`config.mk`:
```
export PLATFORM = ihp-sg13g2
export DESIGN_NAME = counter_updown
export DESIGN_NICKNAME = d
export VERILOG_FILES = /design/src/rtl/counter_updown.sv
export SDC_FILE = /design/constraint.sdc
export NUM_CORES = 1
export LEC_CHECK = 0
export BUFFER_PORTS_ARGS = -buffer_cell sg13g2_buf_4
export CORE_AREA = 20 20 83 86
export CTS_CLUSTER_SIZE = 6
export DETAILED_ROUTE_END_ITERATION = 10
export DIE_AREA = 0 0 103 106
export GPL_TIMING_DRIVEN = 1
export SYNTH_ARGS = -nofsm -noshare
export SYNTH_HDL_FRONTEND = slang
export SYNTH_SLANG_ARGS = --single-unit
```
`constraint.sdc`:
```
create_clock -name ctrl -period 0.97 [get_ports ctrl]
set_input_delay 0.097 -clock ctrl [delete_from_list [all_inputs] [get_ports ctrl]]
set_output_delay 0.097 -clock ctrl [all_outputs]
set_load 0.02 [all_outputs]
```
`src/rtl/counter_updown.sv`:
```
// Up/down modulo counter with run-time step, wrap or saturate mode, terminal-event
// flag and load range check; q/tc/err pass through a clearable DELAY-stage pipeline.

package counter_updown_pkg;
   typedef struct packed {
      logic clock;
      logic reset;
   } Data_Control_T;
endpackage

module counter_updown #(
   parameter int unsigned MAX      = 16,
   parameter int unsigned WIDTH    = $clog2(MAX),
   parameter bit          SATURATE = 1'b0,
   parameter int unsigned DELAY    = 0
) (
   input  counter_updown_pkg::Data_Control_T ctrl,
   input  logic [WIDTH-1:0]                  d,
   input  logic                              load,
   input  logic                              enable,
   input  logic                              down,
   input  logic [WIDTH-1:0]                  step,
   output logic [WIDTH-1:0]                  q,
   output logic                              tc,
   output logic                              err
);

   localparam logic [WIDTH:0]   max_w  = (WIDTH+1)'(MAX);
   localparam logic [WIDTH-1:0] top_w  = WIDTH'(MAX - 1);
   localparam bit               native = (MAX == (32'd1 << WIDTH));

   logic             clk;
   logic             rst_n;
   logic [WIDTH-1:0] c, c_n;
   logic             tc_r, tc_n;
   logic             err_r, err_n;
   logic [WIDTH:0]   s_up;
   logic             ovf, borrow;
   logic [WIDTH-1:0] up_wrap, dn_wrap;

   assign clk   = ctrl.clock;
   assign rst_n = ctrl.reset;

   // With MAX == 2**WIDTH the wrap result is plain modular arithmetic and the
   // overflow test is just the carry bit, so no magnitude comparator is built.
   always_comb begin
      s_up   = {1'b0, c} + {1'b0, step};
      borrow = (c < step);
      if (native) begin
         ovf     = s_up[WIDTH];
         up_wrap = c + step;
         dn_wrap = c - step;
      end else begin
         ovf     = (s_up >= max_w);
         up_wrap = WIDTH'(s_up - max_w);
         dn_wrap = WIDTH'({1'b0, c} + max_w - {1'b0, step});
      end
   end

   always_comb begin
      c_n   = c;
      tc_n  = 1'b0;
      err_n = err_r;
      if (load) begin
         if ({1'b0, d} >= max_w) begin
            c_n   = top_w;
            err_n = 1'b1;
         end else begin
            c_n   = d;
            err_n = 1'b0;
         end
      end else if (enable) begin
         if (!down) begin
            if (ovf) begin
               tc_n = 1'b1;
               c_n  = SATURATE ? top_w : up_wrap;
            end else begin
               c_n  = s_up[WIDTH-1:0];
            end
         end else begin
            if (borrow) begin
               tc_n = 1'b1;
               c_n  = SATURATE ? '0 : dn_wrap;
            end else begin
               c_n  = c - step;
            end
         end
      end
   end

   always_ff @(posedge clk) begin
      if (!rst_n) begin
         c     <= '0;
         tc_r  <= 1'b0;
         err_r <= 1'b0;
      end else begin
         c     <= c_n;
         tc_r  <= tc_n;
         err_r <= err_n;
      end
   end

   generate
      if (DELAY == 0) begin : g_nodelay
         assign q   = c;
         assign tc  = tc_r;
         assign err = err_r;
      end else begin : g_delay
         logic [WIDTH+1:0] pipe [DELAY];

         always_ff @(posedge clk) begin
            if (!rst_n) begin
               for (int unsigned i = 0; i < DELAY; i++) pipe[i] <= '0;
            end else begin
               pipe[0] <= {c, tc_r, err_r};
               for (int unsigned i = 1; i < DELAY; i++) pipe[i] <= pipe[i-1];
            end
         end

         assign {q, tc, err} = pipe[DELAY-1];
      end
   endgenerate

endmodule

```
==> results.txt, run 1 <==
----------------------------------------------------
[Status]
  Status ... finished, violations left
  Violations in the final reports ... negative setup slack

[Finish]
  Growth of design area from synthesis to finish ... 55.3%
  Nets@finish ... ~120
  Share of post-route cells with drive strength above 1 ... 30.9%
  Design Area, Final ... 1390 um^2
  Count of antenna diodes in the layout ... 0

[Worst setup path]
  Delay contributed by the slowest stage of the critical path ... approximately 90 ps
  Kind of capture point of the worst setup path ... flop
  Worst Path Arrival ... 1020 ps
  Setup crit start ... ctrl[0]
  Cell with the largest stage delay on the worst path ... sg13g2_buf_8
  Worst-case register-to-register setup slack ... about 30 ps
  Critical Path Fanout Max ... 2
  Critical path's top delay family ... buffers and inverters
  Worst Path Buf+Inv ... 3
  Total number of cells along the worst setup path ... 8
  Element type at the critical path start ... clock port
  R2R depth ... 5
  Capture point of the worst reg-to-reg path ... tc
  CP endpoint ... q[2]
  Critical Path, Cell by Cell ... buf_16 > nand3b_1 > buf_8 > or2_1 > buf_2 > nor2_2 > a21oi_2 > nand2_2
  Crit Path Class ... clk -> reg
  Origin of the critical flop-to-flop path ... q[1]
  Required arrival time at the worst endpoint ... 1000 ps

[Clocking]
  Clock transition at path regs ... roughly 40 ps
  Clock tree from TritonCTS ... done
  Number of buffers inserted by hold repair at cts ... 0
  Clock latency on the worst-skew pair ... roughly 150 ps

[Synth]
  Count of different cell masters after synthesis ... 27
  Number of cells produced by synthesis ... 70
  Synthesized area divided by synthesized cell count ... roughly 13 um^2
  Share of the yosys chip area belonging to registers ... a little over a quarter
  Cell taking the most area after synthesis ... sg13g2_dfrbpq_1
  Share of the synthesized area in the top cell type ... a little over a quarter
  Area of the mapped netlist ... between 800 and 900 um^2
  Commonest cells in the synthesized netlist ... 8 x sg13g2_o21ai_1, 6 x sg13g2_a21oi_1, 5 x sg13g2_dfrbpq_1, 5 x sg13g2_nand2_1, 5 x sg13g2_xor2_1
  Most frequent cell after synthesis ... sg13g2_o21ai_1
  Leading post-synthesis cells by cell area ... sg13g2_dfrbpq_1 27%, sg13g2_o21ai_1 8.1%, sg13g2_xor2_1 8.1%, sg13g2_a21oi_1 6.1%, sg13g2_nand3b_1 4.3%
  Primary FF master, synth ... sg13g2_dfrbpq_1
  Post-synthesis sequential element count ... 5
  Number of warnings issued by yosys ... 1

[Global routing]
  Pin count of the biggest net entering global routing ... 8
  Aggregate global routing overflow ... 0
  Total global routing track utilization ... 3.62%
  Fraction of Metal3 tracks used by global routing ... around 6.3%
  Metal4 track demand over resource ... 0%
  Wire length of the first global-routing pass ... about 3700 um
  Antenna violations before repair ... 0
  Metal2 usage in global routing ... about 8.6%
  Layer with the highest usage after global routing ... Metal2
  Vias in the first global route ... 608

[Floorplan]
  Placeable Area ... about 3800 um^2
  Die area ... between 10000 and 15000 um^2
  Tap cells ... 0
  Top-level port count ... 19
  Die Wd ... about 100 um
  Rows ... 16
  Starting utilization of the core area ... roughly a quarter
  Vert. Die Dim ... roughly 110 um

[Placed design]
  HPWL after detailed placement ... roughly 1700 um
  Placed inst area ... approximately 1200 um^2
  Pre-CTS worst setup slack ... about 31 ps
  Port Buffers ... 16
  Final Wtd Congestion ... 0.521

[Power]
  LEAKAGE ... ~150 nW
  Max VDD drop ... approximately 9600 uV
  Power density relative to cell area ... 1040 nW/um^2

[Hold path]
  Hold wc startpoint ... d[1]
  Min-delay worst type ... in -> reg

[Timing]
  Skew final ... 5.12 ps
  Slew Viols, Final ... 0
  Final setup slack of the worst path ... -25.3 ps
  Count of final hold-check violations ... 0
  Actual slew at the worst max-slew pin ... 140 ps
  Pins over their fanout limit ... 0
  Worst Hold Margin ... approximately 140 ps
  Setup repair after global routing missed its margin ... true
  Relative max-transition margin ... around 94%
  Count of final setup violators ... 1

[Route]
  Per-cell routed wire length ... about 22 um
  Total vias in the final route ... around 630
  ANT nets after route ... 0
  Routed wire length ... about 2400 um
  Vias/cell ... approximately 5.7
  Initial drt markers ... 99
  Drt drc ... 0
  First-pass iteration count of the detailed router ... 4

[Job]
  Max-cap check violation count ... 0

----------------------------------------------------
-- how the worst min path moves through the flow --
stage          endpoint  slack, ps  cells past startpoint
3_3_place_gp       q[0]        120                      1
2_1_floorplan      q[0]        120                      1
3_5_place_dp       q[0]        120                      1
6_report           q[1]        140                      3
4_1_cts            q[1]        140                      3
5_1_grt            q[1]        140                      3
-- per-layer routing --
| layer | vias to the layer above | wire, um |
|---|---|---|
| Metal1 | 319 | - |
| Metal2 | 263 | 1190 |
| Metal3 | 39 | 1120 |
| Metal4 | 6 | 116 |
| Metal5 | - | 11 |
-- worst register-to-register path, stage delays in order, from the launching register on --
cell	delay, ps
sg13g2_dfrbpq_2	210
sg13g2_nand2b_1	100
sg13g2_a21o_1	130
sg13g2_a21oi_2	120
sg13g2_a21oi_2	90
sg13g2_a221oi_1	140
-- flip-flops by register name, summed over array words and instances (netlist names) --
name / flops
q: 4
tc: 1
-- through the flow --
step	total power (W)	util [%]	setup TNS, ps	instances
floorplan	0.000769	-	0	74
global route	0.00154	36.9	-89.4	110
finish	0.00144	36.9	-25.3	110
global placement	0.000937	30.9	0	91
CTS	0.00138	35.7	-1.94	106
detailed placement	0.000941	30.9	0	91
-- cell type report --
| class | count | area, um^2 |
|---|---|---|
| fill | 267 | 2380 |
| clock inverter | 1 | 5.44 |
| clock buffer | 15 | 176 |
| timing repair buffer | 21 | 269 |
| multi-input combinational | 58 | 626 |
| inverter | 4 | 21.8 |
| sequential | 5 | 250 |
| tie | 6 | 43.5 |
-- report_power, final --
part           switching [W]  internal (W)
clock network       0.000176      0.000356
registers          0.0000580      0.000393
logic               0.000221      0.000237
-- layout by cell type (no fill, tap or decap) --
master,instances
sg13g2_a21o_1,1
sg13g2_a21oi_1,4
sg13g2_a21oi_2,4
sg13g2_a221oi_1,1
sg13g2_a22oi_1,1
sg13g2_and2_1,3
sg13g2_and3_1,1
sg13g2_buf_1,11
sg13g2_buf_16,1
sg13g2_buf_2,7
sg13g2_buf_4,16
sg13g2_buf_8,1
sg13g2_dfrbpq_1,2
sg13g2_dfrbpq_2,3
sg13g2_inv_1,5
sg13g2_mux2_1,1
sg13g2_nand2_1,4
sg13g2_nand2_2,1
sg13g2_nand2b_1,3
sg13g2_nand3_1,2
sg13g2_nand3b_1,3
sg13g2_nand4_1,1
sg13g2_nor2_1,1
sg13g2_nor2_2,1
sg13g2_nor2b_1,4
sg13g2_nor3_1,3
sg13g2_o21ai_1,8
sg13g2_or2_1,2
sg13g2_or3_1,1
sg13g2_or4_1,2
sg13g2_tiehi,5
sg13g2_tielo,1
sg13g2_xnor2_1,1
sg13g2_xor2_1,5
-- timing repair --
item                       in CTS  in global routing
setup endpoints to repair       5                 10
pin swaps                       4                  4
resized for setup               6                  5
setup buffers                   3                  4
-- kinds of logic after synthesis --
kind of cell	share of synthesized area [%]
compound gates	21.7
simple gates	34.4
buf+inv	3.24
xor+xnor	9.72
mux	2.02
flops	27.3
other cells	1.62
(Power assumes the default switching activity.)
==> run 2: changes to the inputs <==
RECOVER_POWER = 50   (was default)
==> results.txt, run 2 (same netlist as run 1, synthesis figures left out) <==
----------------------------------------------------
[Route]
  Initial drt markers ... just under 100
  ANT nets after route ... 0
  Per-cell routed wire length ... between 20 and 25 um
  Total vias in the final route ... between 600 and 700
  Drt drc ... 0
  Routed wire length ... between 2000 and 2500 um
  First-pass iteration count of the detailed router ... 4
  Vias/cell ... 5.57

[Power]
  Power density relative to cell area ... between 1000 and 1500 nW/um^2
  LEAKAGE ... about 150 nW
  Share of power burned in the clock network ... between 30% and 40%
  NetSw ... 0.000454 W
  Internal portion of total power ... 0.000972 W
  Max VDD drop ... slightly below 10000 uV
  Switching Fraction ... a little under a third
  Proportion of power drawn by combinational gates ... between 30% and 40%
  Relative contribution of sequential cells to total power ... 31.5%

[Timing]
  Count of final setup violators ... 1
  Pins over their fanout limit ... 0
  Final setup slack of the worst path ... -26.9 ps
  Setup TNS after final layout ... -26.9 ps
  Slew Viols, Final ... 0
  Count of final hold-check violations ... 0
  Relative max-transition margin ... ~94%
  Worst Hold Margin ... roughly 170 ps
  Setup repair after global routing missed its margin ... true
  Skew final ... 5.21 ps
  Actual slew at the worst max-slew pin ... between 100 and 150 ps

[Worst setup path]
  Kind of capture point of the worst setup path ... flop
  Cell with the largest stage delay on the worst path ... sg13g2_buf_8
  Critical path's top delay family ... buffers and inverters
  Worst Path Buf+Inv ... 3
  Crit Path Class ... clk -> reg
  Worst Path Arrival ... slightly above 1000 ps
  Element type at the critical path start ... clock port
  Critical Path Fanout Max ... 2
  Critical Path, Cell by Cell ... buf_16 > nand3b_1 > buf_8 > or2_1 > buf_2 > nor2_2 > a21oi_2 > nand2_2
  Required arrival time at the worst endpoint ... 1000 ps
  Total number of cells along the worst setup path ... 8
  R2R depth ... 5
  Delay contributed by the slowest stage of the critical path ... around 90 ps

[Clocking]
  Clock latency on the worst-skew pair ... around 150 ps
  Clock tree from TritonCTS ... done
  Clock transition at path regs ... about 40 ps

[Floorplan]
  Starting utilization of the core area ... about a quarter
  Tap cells ... 0
  Placeable Area ... 3770 um^2
  Die area ... 10900 um^2
  Top-level port count ... 19
  Rows ... 16
  Vert. Die Dim ... 106 um
  Die Wd ... between 100 and 150 um

[Finish]
  Share of post-route cells with drive strength above 1 ... 27.3%
  Most common cell after layout, fill and taps aside ... sg13g2_buf_1
  Final cell count without fillers ... 110
  Growth of design area from synthesis to finish ... 52.8%
  Nets@finish ... approximately 120
  Final Core Density ... between 30% and 40%
  Count of antenna diodes in the layout ... 0
  Max reg flops ... 4
  Leading cell types in the layout, fill and taps excluded ... 14 x sg13g2_buf_1, 12 x sg13g2_buf_4, 8 x sg13g2_o21ai_1, 7 x sg13g2_buf_2
  Number of filler cells placed in the layout ... between 200 and 300

[Status]
  Violations in the final reports ... negative setup slack
  Status ... finished, violations left

[Global routing]
  Total global routing track utilization ... 3.62%
  Vias in the first global route ... about 610
  Wire length of the first global-routing pass ... approximately 3700 um
  Aggregate global routing overflow ... 0
  Antenna violations before repair ... 0
  Pin count of the biggest net entering global routing ... 8

[Job]
  Max-cap check violation count ... 0

[Hold path]
  Number of cells on the worst hold path ... 4
  Min-delay worst type ... clk -> reg

[Placed design]
  Port Buffers ... 16
  Cell count after placement ... 91
  HPWL after detailed placement ... ~1700 um
  Final Wtd Congestion ... about 0.52

----------------------------------------------------
[run 2: worst min-delay path, stage by stage]
cell,delay (ps)
sg13g2_buf_16,50
sg13g2_buf_1,90
sg13g2_o21ai_1,60
sg13g2_nand4_1,50
[run 2: final cells by class]
class,count,area (um^2),share of cell area [%]
Timing Repair Buffer,21,247,18.0
Clock inverter,1,5.44,0.397
Tie cell,6,43.5,3.18
Multi-Input combinational cell,58,626,45.7
Inverter,4,21.8,1.59
Clock buffer,15,176,12.8
Sequential cell,5,250,18.3
[run 2: worst paths after layout]
check	endpoint	slack [ps]	from
setup / recovery	q[2]	-30	ctrl[0]
hold / removal	q[3]	170	ctrl[0]
setup reg to reg	tc	20	q[1]
hold reg to reg	tc	390	q[3]
[run 2: stage by stage]
| step | setup WS (ps) | power [W] | area [um^2] |
|---|---|---|---|
| finish | -26.9 | 0.00143 | 1370 |
| global route | -44.8 | 0.00152 | 1370 |
| CTS | -1.94 | 0.00138 | 1350 |
| detailed placement | 30.8 | 0.000941 | 1160 |
| global placement | 34.3 | 0.000937 | 1160 |
| floorplan | 26.3 | 0.000769 | 925 |
[run 2: layer usage]
| layer | up-vias | share of wire [%] | wire [um] | GRT usage (%) |
|---|---|---|---|---|
| Metal4 | 0 | 4.7 | 113 | 0 |
| Metal1 | 319 | - | - | - |
| Metal5 | - | 0 | 0 | 0 |
| Metal2 | 259 | 48 | 1160 | 8.55 |
| Metal3 | 35 | 47 | 1120 | 6.25 |
[run 2: power by group through the flow]
stage	logic [W]	clock network (W)	registers [W]
after floorplan	0.000212	0.0000748	0.000482
after global placement	0.000410	0.0000748	0.000452
final	0.000444	0.000532	0.000450
after global routing	0.000487	0.000577	0.000458
after CTS	0.000418	0.000510	0.000455
after detailed placement	0.000412	0.0000748	0.000454
[run 2: repair_timing]
action                                  CTS  global route
pin swaps                                 4             4
endpoints found under the setup margin    5            10
setup buffers                             3             4
gates resized for setup                   6             5
hold buffers                              0             0
==> run 3: changes to the inputs <==
PLACE_DENSITY = 0.49   (was default)
==> results.txt, run 3 (same netlist as run 1, synthesis figures left out) <==
----------------------------------------------------
[Status]
  Status ... finished, violations left
  Violations in the final reports ... negative setup slack

[Timing]
  Relative max-transition margin ... about 95%
  Skew final ... roughly 0.86 ps
  Slew Viols, Final ... 0
  Setup TNS after final layout ... -33.0 ps
  Pins over their fanout limit ... 0
  Actual slew at the worst max-slew pin ... between 100 and 150 ps
  Final setup slack of the worst path ... -27.8 ps
  Count of final setup violators ... 2
  Count of final hold-check violations ... 0
  Setup repair after global routing missed its margin ... true

[Route]
  Per-cell routed wire length ... 22.6 um
  Initial drt markers ... 67
  Metal3 WL ... approximately 990 um
  Drt drc ... 0
  ANT nets after route ... 0
  Routed wire length ... between 2000 and 2500 um
  Routed length on Metal2 ... 1390 um
  First-pass iteration count of the detailed router ... 4
  Length of routed Metal4 wiring ... 86 um
  Vias/cell ... approximately 5.4
  Total vias in the final route ... 593

[Hold path]
  Hold wc startpoint ... down
  Hold-critical path endpoint ... tc
  Number of cells on the worst hold path ... 3
  Min-delay worst type ... in -> reg

[Power]
  Max VDD drop ... 10800 uV
  LEAKAGE ... roughly 150 nW
  Sum of internal, switching and leakage power ... ~0.0015 W
  Power density relative to cell area ... between 1000 and 1500 nW/um^2

[Worst setup path]
  Kind of capture point of the worst setup path ... flop
  Crit Path Class ... clk -> reg
  Element type at the critical path start ... clock port
  R2R depth ... 6
  Delay contributed by the slowest stage of the critical path ... around 130 ps
  Worst Path Arrival ... 1000 ps
  Capture point of the worst reg-to-reg path ... q[3]
  Origin of the critical flop-to-flop path ... q[1]
  CP most frequent cell ... sg13g2_buf_8
  Critical Path, Cell by Cell ... buf_16 > nand3b_1 > buf_8 > buf_8 > nor3_2 > a22oi_1 > nand4_1
  Required arrival time at the worst endpoint ... ~980 ps
  Cell with the largest stage delay on the worst path ... sg13g2_nand4_1
  Critical Path Fanout Max ... 3
  Worst-case register-to-register setup slack ... approximately 20 ps

[Global routing]
  Pin count of the biggest net entering global routing ... 8
  Vias in the first global route ... about 570
  Aggregate global routing overflow ... 0
  Wire length of the first global-routing pass ... 3800 um
  Total global routing track utilization ... 3.75%
  Antenna violations before repair ... 0

[Floorplan]
  Top-level port count ... 19
  Die Wd ... 103 um
  Vert. Die Dim ... 106 um
  Starting utilization of the core area ... 23.8%
  Die area ... 10900 um^2
  Tap cells ... 0
  Placeable Area ... around 3800 um^2
  Rows ... 16

[Finish]
  Count of antenna diodes in the layout ... 0
  Most common cell after layout, fill and taps aside ... sg13g2_buf_4
  Final cell count without fillers ... roughly 110
  Growth of design area from synthesis to finish ... 55.9%
  Number of filler cells placed in the layout ... 262
  Design Area, Final ... around 1400 um^2
  Leading cell types in the layout, fill and taps excluded ... 14 x sg13g2_buf_4, 10 x sg13g2_buf_1, 8 x sg13g2_o21ai_1, 7 x sg13g2_buf_2
  Max reg flops ... 4
  Nets@finish ... 120
  Share of post-route cells with drive strength above 1 ... 30.3%

[Clocking]
  Clock tree from TritonCTS ... done
  Clock latency on the worst-skew pair ... roughly 140 ps
  Clock transition at path regs ... approximately 40 ps
  Number of buffers inserted by hold repair at cts ... 0

[Placed design]
  Port Buffers ... 16
  Final Wtd Congestion ... between 0.5 and 0.6
  Placed inst area ... roughly 1200 um^2
  HPWL after detailed placement ... about 1700 um
  Cell count after placement ... between 90 and 100

[Job]
  Max-cap check violation count ... 0

----------------------------------------------------
## run 3: cell types whose count changed in the layout (fill, tap and decap cells not counted)
cell,previous run,this run
sg13g2_buf_4,12,14
sg13g2_nor3_1,3,2
sg13g2_nor3_2,0,1
sg13g2_buf_8,1,2
sg13g2_nand2_1,4,5
sg13g2_nand2_2,1,0
sg13g2_buf_1,14,10
## run 3: worst max-delay path by stage
stage / start / to
floorplan: q[1] / tc
global placement: q[1] / tc
detailed placement: q[1] / tc
CTS: ctrl[0] / q[3]
global route: ctrl[0] / q[3]
finish: ctrl[0] / q[3]
## run 3: stage by stage
step / setup slack [ps] / util (%) / hold slack, ps
2_1_floorplan: 26.3 / - / 121
3_3_place_gp: 17.5 / 30.9 / 121
3_5_place_dp: 31.5 / 30.9 / 121
4_1_cts: -16.1 / 36.5 / 142
5_1_grt: -69.1 / 37.0 / 183
6_report: -27.8 / 37.0 / 167
## run 3: layout make-up
class | count | area (um^2) | share of cell area, %
multi-input cells | 58 | 630 | 45.1
repair buffers | 21 | 261 | 18.7
flip-flops and latches | 5 | 250 | 17.9
clock buffers | 14 | 185 | 13.2
tie cells | 6 | 43.5 | 3.12
inverters | 4 | 21.8 | 1.56
clock inverters | 1 | 5.44 | 0.390
## run 3: report_power, final
group          total [W]  switching (W)  internal [W]
clock network   0.000547       0.000179      0.000367
logic           0.000451       0.000220      0.000231
registers       0.000453      0.0000599      0.000393
total            0.00145       0.000459      0.000991
## run 3: metal layers
| metal | vias to the layer above | global-route usage [%] | share of wire, % |
|---|---|---|---|
| Metal5 | - | 0 | 0 |
| Metal3 | 20 | 5.53 | 40 |
| Metal4 | 0 | 0 | 3.5 |
| Metal1 | 317 | - | - |
| Metal2 | 256 | 10.2 | 56 |
## run 3: timing repair
item / CTS / global route
pin swaps: 6 / 5
setup endpoints to repair: 6 / 12
resized for setup: 9 / 3
setup buffers: 3 / 3
## run 3: critical path, delay by kind of cell
kind	cells	cell delay (ps)
and+or+nand+nor	3	240
buffers and inverters	3	220
AOI/OAI and AO/OA	1	80
